This design was run with modified .lib files in place of the original ASAP7 PDK's. Gate delays, capacitances and power were changed (see the excerpt below), so these are not the results of the original ASAP7. The PDK's .lef, .gds and wire RC files are unchanged.

`config.mk`:
```
export PLATFORM = asap7
export DESIGN_NAME = grf_mp
export DESIGN_NICKNAME = d
export VERILOG_FILES = /design/src/rtl/grf_mp.sv
export SDC_FILE = /design/constraint.sdc
export NUM_CORES = 2
export LEC_CHECK = 0
export BC_NLDM_LIB_FILES = /design/modified/asap7sc7p5t_AO_RVT_FF_nldm_211120.lib /design/modified/asap7sc7p5t_INVBUF_RVT_FF_nldm_220122.lib /design/modified/asap7sc7p5t_OA_RVT_FF_nldm_211120.lib /design/modified/asap7sc7p5t_SIMPLE_RVT_FF_nldm_211120.lib /design/modified/asap7sc7p5t_SEQ_RVT_FF_nldm_220123.lib
export BUFFER_PORTS_ARGS = -buffer_cell BUFx2_ASAP7_75t_R
export CAP_MARGIN = 20
export CORE_ASPECT_RATIO = 1.2
export CORE_MARGIN = 1
export CORE_UTILIZATION = 64
export CORNER = BC
export CTS_CLUSTER_DIAMETER = 50
export DETAILED_ROUTE_END_ITERATION = 10
export PLACE_DENSITY = 0.84
export SLEW_MARGIN = 10
export SYNTH_ARGS = -nofsm -noshare
export SYNTH_HDL_FRONTEND = slang
export SYNTH_SLANG_ARGS = --single-unit
```
`constraint.sdc`:
```
# times in ps, capacitances in fF
create_clock -name clk -period 480 [get_ports clk]
set_input_delay 96 -clock clk [delete_from_list [all_inputs] [get_ports clk]]
set_output_delay 96 -clock clk [all_outputs]
set_load 2 [all_outputs]
```
`src/rtl/grf_mp.sv`:
```
// grf_mp: dual-write general register file with read bypass and busy scoreboard.
// Ports:
//   clk, reset (async, active-low)
//   rd_addr / rd_data / rd_busy : NRD packed combinational read ports
//   we0/wa0/wd0/pc0             : write port 0 (older)
//   we1/wa1/wd1/pc1             : write port 1 (younger, wins collisions)
//   mk_en/mk_addr               : mark a register busy at issue
//   flush                       : clear every busy bit on the next edge
module grf_mp #(
  parameter int DATA_W = 32,
  parameter int ADDR_W = 5,
  parameter int NRD    = 3
) (
  input  logic                  clk,
  input  logic                  reset,
  input  logic [NRD*ADDR_W-1:0] rd_addr,
  output logic [NRD*DATA_W-1:0] rd_data,
  output logic [NRD-1:0]        rd_busy,
  input  logic                  we0,
  input  logic [ADDR_W-1:0]     wa0,
  input  logic [DATA_W-1:0]     wd0,
  input  logic [31:0]           pc0,
  input  logic                  we1,
  input  logic [ADDR_W-1:0]     wa1,
  input  logic [DATA_W-1:0]     wd1,
  input  logic [31:0]           pc1,
  input  logic                  mk_en,
  input  logic [ADDR_W-1:0]     mk_addr,
  input  logic                  flush
);

  localparam int DEPTH = 1 << ADDR_W;

  logic [DATA_W-1:0] regs [DEPTH];
  logic [DEPTH-1:0]  busy;
  logic [DEPTH-1:0]  busy_nxt;

  logic wr0;
  logic wr1;
  logic mk;

  assign wr0 = we0 && (wa0 != '0);
  assign wr1 = we1 && (wa1 != '0);
  assign mk  = mk_en && (mk_addr != '0);

  // Port 1 is issued later in the same edge, so its
  // non-blocking update overrides port 0 on a collision.
  always_ff @(posedge clk or negedge reset) begin
    if (!reset) begin
      for (int i = 0; i < DEPTH; i++) regs[i] <= '0;
    end else begin
      if (wr0) regs[wa0] <= wd0;
      if (wr1) regs[wa1] <= wd1;
    end
  end

  // A fresh mark supersedes a retiring write-back
  // to the same register, so the set goes last.
  always_comb begin
    busy_nxt = busy;
    if (flush) begin
      busy_nxt = '0;
    end else begin
      if (wr0) busy_nxt[wa0] = 1'b0;
      if (wr1) busy_nxt[wa1] = 1'b0;
      if (mk)  busy_nxt[mk_addr] = 1'b1;
    end
  end

  always_ff @(posedge clk or negedge reset) begin
    if (!reset) busy <= '0;
    else        busy <= busy_nxt;
  end

  genvar k;
  for (k = 0; k < NRD; k++) begin : g_rd
    logic [ADDR_W-1:0] a;
    logic              hit0;
    logic              hit1;

    assign a    = rd_addr[k*ADDR_W +: ADDR_W];
    assign hit1 = wr1 && (wa1 == a);
    assign hit0 = wr0 && (wa0 == a);

    assign rd_data[k*DATA_W +: DATA_W] =
      (!reset || (a == '0)) ? '0  :
      hit1                  ? wd1 :
      hit0                  ? wd0 :
                              regs[a];

    // A same-cycle write-back is bypassed, so no stall.
    assign rd_busy[k] = reset && (a != '0) && busy[a]
                        && !(hit0 || hit1);
  end

`ifndef SYNTHESIS
  logic tr0;
  logic tr1;

  assign tr1 = reset && wr1;
  assign tr0 = reset && wr0 && !(wr1 && (wa1 == wa0));

  always @(posedge clk) begin
    if (tr0) $display("%d@%h: $%d <= %h", $time, pc0, wa0, wd0);
    if (tr1) $display("%d@%h: $%d <= %h", $time, pc1, wa1, wd1);
  end
`endif

endmodule

```
`asap7_excerpts/config.mk`:
```
# Some lines of asap7/config.mk
# The design's config.mk overrides what is set with ?=.
export DONT_USE_CELLS          = *x1p*_ASAP7* *xp*_ASAP7*
export DONT_USE_CELLS          += SDF* ICG*
export IO_PLACER_H             ?= M4
export IO_PLACER_V             ?= M5
export MIN_ROUTING_LAYER       ?= M2
export MIN_CLK_ROUTING_LAYER   ?= M4
export MAX_ROUTING_LAYER       ?= M7
```
`asap7_excerpts/tech.lef`:
```
# Some lines of asap7/lef/asap7_tech_1x_201209.lef
LAYER M1
  TYPE ROUTING ;
  DIRECTION VERTICAL ;
  PITCH 0.036 ;
  WIDTH 0.018 ;
END M1
LAYER M2
  TYPE ROUTING ;
  DIRECTION HORIZONTAL ;
  WIDTH 0.018 ;
  PITCH 0.045 0.036 ;
END M2
LAYER M3
  TYPE ROUTING ;
  DIRECTION VERTICAL ;
  PITCH 0.036 ;
  WIDTH 0.018 ;
END M3
LAYER M4
  TYPE ROUTING ;
  DIRECTION HORIZONTAL ;
  PITCH 0.048 ;
  WIDTH 0.024 ;
END M4
LAYER M5
  TYPE ROUTING ;
  DIRECTION VERTICAL ;
  PITCH 0.048 ;
  WIDTH 0.024 ;
END M5
LAYER M6
  TYPE ROUTING ;
  DIRECTION HORIZONTAL ;
  PITCH 0.064 ;
  WIDTH 0.032 ;
END M6
LAYER M7
  TYPE ROUTING ;
  DIRECTION VERTICAL ;
  PITCH 0.064 ;
  WIDTH 0.032 ;
  TYPE ROUTING ;
  DIRECTION VERTICAL ;
END M7
# Some lines of asap7/lef/asap7sc7p5t_28_R_1x_220121a.lef
SITE asap7sc7p5t
  CLASS CORE ;
  SIZE 0.054 BY 0.270 ;
END asap7sc7p5t
```
`asap7_excerpts/setRC.tcl`:
```
# Some lines of asap7/setRC.tcl
# kohm/um and fF/um, for estimates until the routed wires are extracted.
set_layer_rc -layer M2 -resistance 4.62311E-02 -capacitance 1.84542E-01
set_layer_rc -layer M3 -resistance 3.63251E-02 -capacitance 1.53955E-01
set_layer_rc -layer M4 -resistance 2.03083E-02 -capacitance 1.89434E-01
set_layer_rc -layer M5 -resistance 1.93005E-02 -capacitance 1.71593E-01
set_layer_rc -layer M6 -resistance 1.18619E-02 -capacitance 1.76146E-01
set_layer_rc -layer M7 -resistance 1.25311E-02 -capacitance 1.47030E-01
set_wire_rc -signal -resistance 3.23151E-02 -capacitance 1.73323E-01
set_wire_rc -clock -resistance 5.13971E-02 -capacitance 1.44549E-01
```
`asap7_excerpts/modified/cells.lib`:
```
/* modified .lib: these are not the original PDK's values */
/* Excerpt of the modified library that the flow read. It holds, for a selection of cell families,
   the type with the most total area after synthesis. It also covers part of the worst setup path
   after synthesis. Delay tables are given for some arcs of that path, cut to the rows and columns
   near its slews and loads. Where several tables fit an arc's edges, the slowest sets its delay;
   tables that set no delay on this path are left out. Further tables are examples, with their first
   few index points only. All files have the units and conditions of the first. Everything else is
   left out. */
/* /design/modified/asap7sc7p5t_AO_RVT_FF_nldm_211120.lib (modified) */
library (asap7sc7p5t_AO_RVT_FF_nldm_211120) {
  delay_model : table_lookup;
  capacitive_load_unit (1,ff);
  leakage_power_unit : "1pW";
  time_unit : "1ps";
  voltage_unit : "1V";
  input_threshold_pct_fall : 50;
  input_threshold_pct_rise : 50;
  nom_voltage : 0.77;
  output_threshold_pct_fall : 50;
  output_threshold_pct_rise : 50;
  slew_lower_threshold_pct_fall : 10;
  slew_lower_threshold_pct_rise : 10;
  slew_upper_threshold_pct_fall : 90;
  slew_upper_threshold_pct_rise : 90;
  lu_table_template (delay_template_7x7_x1) {
    variable_1 : input_net_transition;
    variable_2 : total_output_net_capacitance;
  }
  cell (AO21x1_ASAP7_75t_R) {
    area : 0.08748;
    leakage_power () {
      value : 45.9285;
    }
    pin (Y) {
      direction : output;
      function : "(A1 * A2) + (B)";
      max_capacitance : 46.08;
    }
    pin (A1) {
      direction : input;
      capacitance : 0.669609;
    }
    pin (A2) {
      direction : input;
      capacitance : 0.684907;
    }
    pin (B) {
      direction : input;
      capacitance : 0.68522;
    }
  }
  cell (AO222x2_ASAP7_75t_R) {
    area : 0.17496;
    pin (Y) {
      direction : output;
      function : "(A1 * A2) + (B1 * B2) + (C1 * C2)";
      max_capacitance : 92.16;
      timing () {
        related_pin : "C1";
        timing_sense : positive_unate;
        timing_type : combinational;
        when : "(A1 * !A2 * B1 * !B2 * C2)";
        cell_fall (delay_template_7x7_x1) {
          index_1 ("10, 20");
          index_2 ("1.44, 2.88");
          values ( \
            "38.7114, 42.7981", \
            "42.1069, 46.2038" \
          );
        }
      }
    }
    pin (A1) {
      direction : input;
      capacitance : 0.66097;
    }
    pin (A2) {
      direction : input;
      capacitance : 0.624105;
    }
    pin (B1) {
      direction : input;
      capacitance : 0.656827;
    }
    pin (B2) {
      direction : input;
      capacitance : 0.606702;
    }
    pin (C1) {
      direction : input;
      capacitance : 0.704552;
    }
    pin (C2) {
      direction : input;
      capacitance : 0.658101;
    }
  }
  cell (AO32x1_ASAP7_75t_R) {
    area : 0.11664;
    pin (Y) {
      direction : output;
      function : "(A1 * A2 * A3) + (B1 * B2)";
      max_capacitance : 46.08;
      timing () {
        related_pin : "A2";
        timing_sense : positive_unate;
        timing_type : combinational;
        when : "(A1 * A3 * B1 * !B2)";
        cell_fall (delay_template_7x7_x1) {
          index_1 ("5, 10");
          index_2 ("0.72, 1.44");
          values ( \
            "26.72, 29.9396", \
            "28.2436, 31.4675" \
          );
        }
      }
    }
    pin (A1) {
      direction : input;
      capacitance : 0.600408;
    }
    pin (A2) {
      direction : input;
      capacitance : 0.507316;
    }
    pin (A3) {
      direction : input;
      capacitance : 0.558844;
    }
    pin (B1) {
      direction : input;
      capacitance : 0.524782;
    }
    pin (B2) {
      direction : input;
      capacitance : 0.478536;
    }
  }
}
/* /design/modified/asap7sc7p5t_INVBUF_RVT_FF_nldm_220122.lib (modified) */
library (asap7sc7p5t_INVBUF_RVT_FF_nldm_211120) {
  lu_table_template (delay_template_7x7_x1) {
    variable_1 : input_net_transition;
    variable_2 : total_output_net_capacitance;
  }
  cell (BUFx2_ASAP7_75t_R) {
    area : 0.0729;
    leakage_power () {
      value : 37.4008;
    }
    pin (Y) {
      direction : output;
      function : "A";
      max_capacitance : 92.16;
      timing () {
        related_pin : "A";
        timing_sense : positive_unate;
        timing_type : combinational;
        cell_fall (delay_template_7x7_x1) {
          index_1 ("5, 10, 20, 40");
          index_2 ("2.88, 5.76, 11.52, 23.04");
          values ( \
            "20.9114, 26.0241, 35.3264, 53.3611", \
            "23.1084, 28.1819, 37.4814, 55.536", \
            "27.3084, 32.3855, 41.6284, 59.6731", \
            "33.8528, 39.1031, 48.4674, 66.5352" \
          );
        }
      }
    }
    pin (A) {
      direction : input;
      capacitance : 0.617435;
    }
  }
  cell (INVx1_ASAP7_75t_R) {
    area : 0.04374;
    leakage_power () {
      value : 17.2866;
    }
    pin (Y) {
      direction : output;
      function : "!A";
      max_capacitance : 46.08;
      timing () {
        related_pin : "A";
        timing_sense : negative_unate;
        timing_type : combinational;
        cell_rise (delay_template_7x7_x1) {
          index_1 ("20, 40");
          index_2 ("2.88, 5.76");
          values ( \
            "17.0388, 25.0986", \
            "22.7271, 32.4451" \
          );
        }
      }
    }
    pin (A) {
      direction : input;
      capacitance : 0.936691;
    }
  }
}
/* /design/modified/asap7sc7p5t_OA_RVT_FF_nldm_211120.lib (modified) */
library (asap7sc7p5t_OA_RVT_FF_nldm_211120) {
  lu_table_template (delay_template_7x7_x1) {
    variable_1 : input_net_transition;
    variable_2 : total_output_net_capacitance;
  }
  power_lut_template (power_template_7x7_x1) {
    variable_1 : input_transition_time;
    variable_2 : total_output_net_capacitance;
  }
  cell (OA211x2_ASAP7_75t_R) {
    area : 0.11664;
    leakage_power () {
      value : 72.5142;
    }
    pin (Y) {
      direction : output;
      function : "(A1 * B * C) + (A2 * B * C)";
      max_capacitance : 92.16;
      timing () {
        related_pin : "B";
        timing_sense : positive_unate;
        timing_type : combinational;
        when : "(A1 * A2 * C)";
        cell_fall (delay_template_7x7_x1) {
          index_1 ("5, 10, 20");
          index_2 ("1.44, 2.88");
          values ( \
            "28.3837, 31.5793", \
            "30.1415, 33.3334", \
            "33.6132, 36.8097" \
          );
        }
      }
      internal_power () {
        related_pin : "C";
        when : "(!A1 * A2 * B)";
        rise_power (power_template_7x7_x1) {
          index_1 ("5, 10");
          index_2 ("1.44, 2.88");
          values ( \
            "0.140285, 0.143953", \
            "0.138984, 0.142527" \
          );
        }
      }
    }
    pin (A1) {
      direction : input;
      capacitance : 0.562813;
    }
    pin (A2) {
      direction : input;
      capacitance : 0.593236;
    }
    pin (B) {
      direction : input;
      capacitance : 0.454498;
    }
    pin (C) {
      direction : input;
      capacitance : 0.465151;
    }
  }
}
/* /design/modified/asap7sc7p5t_SIMPLE_RVT_FF_nldm_211120.lib (modified) */
library (asap7sc7p5t_SIMPLE_RVT_FF_nldm_250407) {
  lu_table_template (delay_template_7x7) {
    variable_1 : input_net_transition;
    variable_2 : total_output_net_capacitance;
  }
  power_lut_template (power_template_7x7) {
    variable_1 : input_transition_time;
    variable_2 : total_output_net_capacitance;
  }
  cell (AND2x2_ASAP7_75t_R) {
    area : 0.08748;
    cell_leakage_power : 58.4893;
    leakage_power () {
      value : 58.4893;
    }
    pin (Y) {
      direction : output;
      function : "(A * B)";
      max_capacitance : 92.16;
      timing () {
        related_pin : "A";
        timing_sense : positive_unate;
        timing_type : combinational;
        cell_rise (delay_template_7x7) {
          index_1 ("5, 10");
          index_2 ("1.44, 2.88, 5.76");
          values ( \
            "16.2724, 19.0587, 23.8651", \
            "17.3585, 20.1422, 24.9423" \
          );
        }
      }
    }
    pin (A) {
      direction : input;
      capacitance : 0.576838;
    }
    pin (B) {
      direction : input;
      capacitance : 0.588551;
    }
  }
  cell (NAND2x1_ASAP7_75t_R) {
    area : 0.08748;
    cell_leakage_power : 39.4323;
    leakage_power () {
      value : 39.4323;
    }
    pin (Y) {
      direction : output;
      function : "(!A) + (!B)";
      max_capacitance : 46.08;
      timing () {
        related_pin : "B";
        timing_sense : negative_unate;
        timing_type : combinational;
        cell_fall (delay_template_7x7) {
          index_1 ("10, 20, 40");
          index_2 ("2.88, 5.76");
          values ( \
            "8.41046, 12.8553", \
            "10.5061, 15.1812", \
            "13.2168, 19.2801" \
          );
        }
      }
      internal_power () {
        related_pin : "B";
        rise_power (power_template_7x7) {
          index_1 ("5, 10, 20");
          index_2 ("0.72, 1.44, 2.88");
          values ( \
            "0.189064, 0.206708, 0.222852", \
            "0.172438, 0.187746, 0.205551", \
            "0.16656, 0.175718, 0.188003" \
          );
        }
      }
    }
    pin (A) {
      direction : input;
      capacitance : 1.13293;
    }
    pin (B) {
      direction : input;
      capacitance : 1.13458;
    }
  }
  cell (NOR2x1_ASAP7_75t_R) {
    area : 0.08748;
    cell_leakage_power : 22.4777;
    leakage_power () {
      value : 22.4777;
    }
    pin (Y) {
      direction : output;
      function : "(!A * !B)";
      max_capacitance : 46.08;
      timing () {
        related_pin : "A";
        timing_sense : negative_unate;
        timing_type : combinational;
        cell_rise (delay_template_7x7) {
          index_1 ("5, 10");
          index_2 ("0.72, 1.44, 2.88");
          values ( \
            "7.13901, 9.12662, 13.0141", \
            "8.42133, 10.4724, 14.3794" \
          );
        }
      }
    }
    pin (A) {
      direction : input;
      capacitance : 1.05676;
    }
    pin (B) {
      direction : input;
      capacitance : 1.07106;
    }
  }
  cell (OR3x1_ASAP7_75t_R) {
    area : 0.08748;
    cell_leakage_power : 43.684;
    leakage_power () {
      value : 43.684;
    }
    pin (Y) {
      direction : output;
      function : "(A) + (B) + (C)";
      max_capacitance : 46.08;
      timing () {
        related_pin : "A";
        timing_sense : positive_unate;
        timing_type : combinational;
        cell_fall (delay_template_7x7) {
          index_1 ("20, 40, 80");
          index_2 ("0.72, 1.44");
          values ( \
            "18.5464, 20.6906", \
            "22.2879, 24.5049", \
            "27.851, 30.1128" \
          );
        }
      }
    }
    pin (A) {
      direction : input;
      capacitance : 0.869414;
    }
    pin (B) {
      direction : input;
      capacitance : 0.815539;
    }
    pin (C) {
      direction : input;
      capacitance : 0.859536;
    }
  }
  cell (TIEHIx1_ASAP7_75t_R) {
    area : 0.04374;
    cell_leakage_power : 0.44972;
    leakage_power () {
      value : 0.44972;
    }
    pin (H) {
      direction : output;
      function : "1";
    }
  }
  cell (XNOR2x2_ASAP7_75t_R) {
    area : 0.16038;
    cell_leakage_power : 84.9008;
    leakage_power () {
      value : 84.9008;
    }
    pin (Y) {
      direction : output;
      function : "(A * B) + (!A * !B)";
      max_capacitance : 92.16;
      timing () {
        related_pin : "A";
        timing_sense : non_unate;
        timing_type : combinational;
        cell_rise (delay_template_7x7) {
          index_1 ("5, 10");
          index_2 ("1.44, 2.88");
          values ( \
            "19.9059, 22.0826", \
            "21.0151, 23.197" \
          );
        }
      }
    }
    pin (A) {
      direction : input;
      capacitance : 1.32033;
    }
    pin (B) {
      direction : input;
      capacitance : 1.23749;
    }
  }
}
/* /design/modified/asap7sc7p5t_SEQ_RVT_FF_nldm_220123.lib (modified) */
library (asap7sc7p5t_SEQ_RVT_FF_nldm_220123) {
  lu_table_template (delay_template_7x7) {
    variable_1 : input_net_transition;
    variable_2 : total_output_net_capacitance;
  }
  power_lut_template (passive_power_template_7x1) {
    variable_1 : input_transition_time;
  }
  cell (DFFASRHQNx1_ASAP7_75t_R) {
    area : 0.37908;
    leakage_power () {
      value : 125.843;
    }
    pin (QN) {
      direction : output;
      function : "IQN";
      max_capacitance : 46.08;
      timing () {
        related_pin : "CLK";
        timing_sense : non_unate;
        timing_type : rising_edge;
        cell_rise (delay_template_7x7) {
          index_1 ("5, 10");
          index_2 ("0.72, 1.44, 2.88");
          values ( \
            "30.294, 33.1902, 37.9704", \
            "31.5364, 34.4408, 39.2234" \
          );
        }
      }
    }
    pin (CLK) {
      direction : input;
      capacitance : 0.52831;
      internal_power () {
        when : "(!D * !RESETN * !SETN * !QN)";
        rise_power (passive_power_template_7x1) {
          index_1 ("5, 10");
          values ( \
            "0.250875, 0.247245" \
          );
        }
      }
    }
    pin (D) {
      direction : input;
      capacitance : 0.6546;
    }
    pin (RESETN) {
      direction : input;
      capacitance : 0.843054;
    }
    pin (SETN) {
      direction : input;
      capacitance : 1.22268;
    }
    ff (IQN,IQNN) {
      clear : "!SETN";
      clocked_on : "CLK";
      next_state : "!D";
      preset : "!RESETN";
    }
  }
}
```
Results with the modified .lib:
Word level (Yosys, flattened, before mapping):

Cells that the tools add are included.

* logic and storage cells: 151
* bits in registers: 1056
* bits of input ports: 164

* bitwise operators: 10
* $lt $le $gt $ge: 16
* muxes and demuxes: 44
* eq/ne operators: 6
* reductions and logical operators: 42

Operators with widths (number)
* $bwmux W1024: 2
* $mux W1024: 2
* $mux W32: 23
* $bmux W32 S5: 3
* $demux W32 S5: 2
* $and A32 B32 Y32: 2
* $not A32 Y32: 2
* $lt A5 B6 Y1 const B: 6
* $or A32 B32 Y32: 1
* $eq A5 B5 Y1: 6
* $ge A6 B6 Y1 const B: 5
* $not A5 Y6: 5
* $reduce_bool A5 Y1: 6
* $logic_and A1 B1 Y1: 23
* $bmux W1 S5: 3
* $demux W1 S5: 3
* $ge A5 B1 Y1 const B: 3
* $logic_not A5 Y1: 3
* $lt A6 B1 Y1 const B: 2
* $logic_or A1 B1 Y1: 6
* $mux W1: 6
* $logic_not A1 Y1: 4

Logic depth before layout (Yosys ltp):

* depth after elaboration: 14
* mapped depth: 10
* depth with buffers taken out: 6

Least setup slack after synthesis:

Ideal clock, no wire load.

* path type: in2out
* start: input port rd_addr[14]
* end: output port rd_data[78]
* required time: 384.0 ps
* path buffers: 2
* setup slack: 67.0 ps
* stages: 8
* arrival: 317.0 ps
* cells stage by stage: BUFx2 -> INVx1 -> NAND2x1 -> BUFx2 -> OR3x1 -> AO32x1 -> OA211x2 -> AO222x2

* word-level cells in the longest chain between the ends: 7
* elaborated cells on any way between the ends: 13

RTL lines
* from (decl): line 16 `input logic [NRD*ADDR_W-1:0] rd_addr,`
* $not A5 Y6 (not written as such): line 89 `regs[a];`
* $bmux W32 S5: line 89
* $mux W32 (not written as such) (2 in a row): line 89
* $mux W32: line 88 `hit0 ? wd0 :`
* $mux W32: line 87 `hit1 ? wd1 :`
* $mux W32 *: line 86 `(!reset || (a == '0)) ? '0 :`
* to (decl): line 17 `output logic [NRD*DATA_W-1:0] rd_data,`

Every way passes the cells marked *; elsewhere a longest branch is shown, timed or not. The select of a mux whose other input is x is not followed.

Worst setup path in the final report:

* start: input port rd_addr[10]
* end: output port rd_data[73]

The elaborated chain is that of the path after synthesis.

Cells and area after synthesis, for the excerpt's cell types:

Instances and area
* DFFASRHQNx1: number 1024, area 388.178 um2
* OA211x2: number 1428, area 166.562 um2
* NAND2x1: number 1467, area 128.333 um2
* AO21x1: number 925, area 80.919 um2
* BUFx2: number 1033, area 75.306 um2
* AND2x2: number 542, area 47.414 um2
* NOR2x1: number 525, area 45.927 um2
* INVx1: number 640, area 27.994 um2
* OR3x1: number 299, area 26.157 um2
* AO222x2: number 91, area 15.921 um2
* AO32x1: number 98, area 11.431 um2
* XNOR2x2: number 30, area 4.811 um2
* TIEHIx1: number 1, area 0.044 um2
* other types (23): number 2293, area 276.116 um2
* total: number 10396, area 1295.112 um2

Worst setup path after synthesis, arc by arc:

Ideal clock, no wire load.

* path type: in2out
* input arrival: 96.0 ps

Arcs
* BUFx2: timing arc A -> Y, transitions fall -> fall, slew at the input 0.0 ps, fanout 10, load capacitance 8.98 fF, arc delay 29.1 ps, arrival at the output 125.1 ps
* INVx1: timing arc A -> Y, transitions fall -> rise, slew at the input 33.5 ps, fanout 4, load capacitance 3.72 fF, arc delay 23.6 ps, arrival at the output 148.6 ps
* NAND2x1: timing arc B -> Y, transitions rise -> fall, slew at the input 31.0 ps, fanout 6, load capacitance 4.71 fF, arc delay 15.4 ps, arrival at the output 164.1 ps
* BUFx2: timing arc A -> Y, transitions fall -> fall, slew at the input 21.5 ps, fanout 10, load capacitance 8.68 fF, arc delay 37.6 ps, arrival at the output 201.7 ps
* OR3x1: timing arc A -> Y, transitions fall -> fall, slew at the input 32.8 ps, fanout 1, load capacitance 0.50 fF, arc delay 20.3 ps, arrival at the output 221.9 ps
* AO32x1: timing arc A2 -> Y, transitions fall -> fall, slew at the input 6.7 ps, fanout 1, load capacitance 0.45 fF, arc delay 26.0 ps, arrival at the output 248.0 ps
* OA211x2: timing arc B -> Y, transitions fall -> fall, slew at the input 10.1 ps, fanout 1, load capacitance 0.70 fF, arc delay 28.5 ps, arrival at the output 276.5 ps
* AO222x2: timing arc C1 -> Y, transitions fall -> fall, slew at the input 10.4 ps, fanout 1, load capacitance 2.00 fF, arc delay 40.4 ps, arrival at the output 316.9 ps

* arrival: 316.9 ps
* required time: 384.0 ps
* setup slack: 67.1 ps

Results with the modified .lib:
==> impl_metrics.json <==
{
  "die_w_um": 43.1,
  "start_util_pct": 64.3,
  "firstDrtPassIters": 8,
  "clk_pin_slew_ps": 20,
  "slew_viol_final": 0,
  "rsz0062_at_grt": "true",
  "finalNetCount": 11800,
  "most-common-layout-cells": "NAND2x1, OA211x2, DFFASRHQNx1, TIEHIx1, AO21x1",
  "power_mw": 11.8,
  "post_synth_num_cell_types": 36,
  "hold_class": "in2reg",
  "drive_above_1_share_pct": 36.8,
  "critPathKind": "in2out",
  "netSwitchingFraction_pct": 46.7,
  "status": "finished with violations",
  "seq_area_sq_um": 388,
  "pwr-share-comb_pct": 44.5,
  "placementRows": 182,
  "yosysWarnings": 1,
  "io_buffer_count": 198,
  "grt_pass1_vias": 110000,
  "start_kind": "input port",
  "tightest_slew_ps": 310,
  "drt_iter0_drc": 7843,
  "p_leak_nw": 479,
  "worst_slack_ps": -39.1,
  "critPathMaxFanout": 6,
  "netlist_area_sq_um": 1300,
  "die_y_um": 51.3,
  "overflow": 0,
  "cts_root_buf": "BUFx16f",
  "synth.avg_cell_area_sq_um": 0.125,
  "ys_async_sr_fraction_pct": 100,
  "p_sw_mw": 5.53,
  "hpwl_um": 40500,
  "antenna_left": 0,
  "endpoint_kind": "output port",
  "cp_data_required_time_ps": 384,
  "multi_input_area_sq_um": 785,
  "viasPerCell": 11.2,
  "clockBufferDepth": 3,
  "slew-limit-headroom_pct": 3.13,
  "ys_seq_area_share_pct": 30.0,
  "grt_pass1_wl_um": 78200,
  "finalCriticalPeriod_ps": 519,
  "ir_drop_mv": 4.71,
  "dominantRegCellSynth": "DFFASRHQNx1",
  "seqPwrFrac_pct": 36.0,
  "max_clock_freq_mhz": 1930,
  "clock_skew_ps": 0,
  "p_per_area_nw_per_um2": 8020,
  "cts_max_level": 2,
  "wirelength_um": 61000,
  "final_common_cell": "NAND2x1",
  "cts.sinks": 1024,
  "grtUsageTotal_pct": 30.6,
  "post_drt_wl_per_cell_um": 5.01,
  "drc_errors": 0,
  "ys_seq_elements": 1024,
  "cp_data_arrival_time_ps": 423,
  "antennaDiodeCount": 0,
  "syn-instance-count": 10400,
  "fillers": 9010,
  "hold_viol_final": 0,
  "grt_max_degree": 94,
  "internal_power_mw": 6.30,
  "clkPwrFrac_pct": 19.4,
  "syn_to_final_growth_pct": 13.9,
  "core_sq_um": 2010,
  "cts_buffers": 53,
  "cts_tree": "done",
  "dieArea_sq_um": 2210,
  "setup_viol": 98,
  "period_share_pct": 108,
  "drv_cap": 0,
  "num_vias": 136000,
  "clock_latency_ps": 117,
  "fin_hold_ws_ps": 18.4,
  "violations": "setup timing",
  "gp_congestion": 0.747,
  "ioPinCount": 263
}
## path summary, 6_finish.rpt
path	cells past startpoint	slack (ps)	endpoint	from
hold reg to reg	1	34	busy[0]	busy[0]
min in group asynchronous	2	31	regs[99]	reset
setup / recovery	11	-39	rd_data[73]	rd_addr[10]
setup reg to reg	4	342	regs[816]	regs[816]
max in group asynchronous	5	178	regs[681]	reset
hold / removal	3	18	busy[28]	mk_addr[0]
## flip-flops by register name, indices dropped and copies added (netlist names)
name and flops:
busy 32, regs 992
## synth_stat cells (116+ instances only)
cell type,n,area [sq um]
AND3x1,120,10.5
DFFASRHQNx1,1024,388
AND2x2,542,47.4
BUFx3,187,16.4
OA21x2,481,49.1
NOR2x1,525,45.9
NAND2x1,1467,128
BUFx2,1033,75.3
AO21x1,925,80.9
OA211x2,1428,167
AO221x1,480,70.0
INVx1,640,28.0
OR3x1,299,26.2
AOI22x1,116,16.9
AOI21x1,461,53.8
## worst max-delay path: stages
cell and delay (ps):
BUFx12f 15, INVx6 13, BUFx3 22, BUFx6f 19
AND2x6 27, BUFx6f 28, OA211x2 32, OR4x1 27
OA211x2 36, AO222x2 54, BUFx3 30
## final cells by class
cell class,count,area share (%)
clock buffers,79,1.87
tie cells,1024,3.04
inverters,646,1.95
well taps,456,0.901
repair buffers,1472,12.6
flip-flops and latches,1024,26.3
repair inverters,1,0.00692
clock inverters,18,0.103
multi-input cells,7451,53.2
## per-stage QoR
stage / setup TNS (ps) / utilization, % / cells / setup slack [ps] / instance area [sq um]
detailed placement: -2330 / 68.8 / 11800 / -38.7 / 1390
global route: -1111 / 73.3 / 12200 / -29.6 / 1480
global placement: -2338 / 68.8 / 11800 / -39.7 / 1390
finish: -1663 / 73.3 / 12200 / -39.1 / 1480
CTS: -401 / 72.0 / 12100 / -21.3 / 1450
floorplan: 0 / - / 11400 / 67.1 / 1340
## per-layer routing
layer  GRT usage, %  routed length (um)  share of wire (%)
M2             53.0               10500                 17
M3             53.9               24600                 40
M4             25.5               16900                 28
M5             20.6                7650                 13
M6            0.706                1230                2.0
M7            0.483                 146               0.24
## power by group through the flow
stage	Sequential, mW	Combinational (mW)	Clock (mW)
CTS	4.20	4.98	2.22
detailed placement	4.25	4.85	0
finish	4.26	5.27	2.30
global route	4.27	5.32	2.31
global placement	4.23	4.74	0
floorplan	4.07	4.03	0
## logic make-up after synthesis
family | after synthesis | share of synthesized area [%]
AO/OA/AOI/OAI | 4290 | 38.4
XOR/XNOR | 30 | 0.372
buffers and inverters | 1922 | 9.85
flip-flops | 1024 | 30.0
other | 1 | 0.00338
AND/OR/NAND/NOR | 3129 | 21.4
## repair_timing
action,CTS,global route
pin swaps,133,167
resized for setup,471,301
endpoints found under the hold margin,0,0
gates cloned,52,50
hold buffers,0,0
setup buffers,76,66
setup endpoints to repair,97,98
Note: power is estimated with default switching activity, not from simulation.
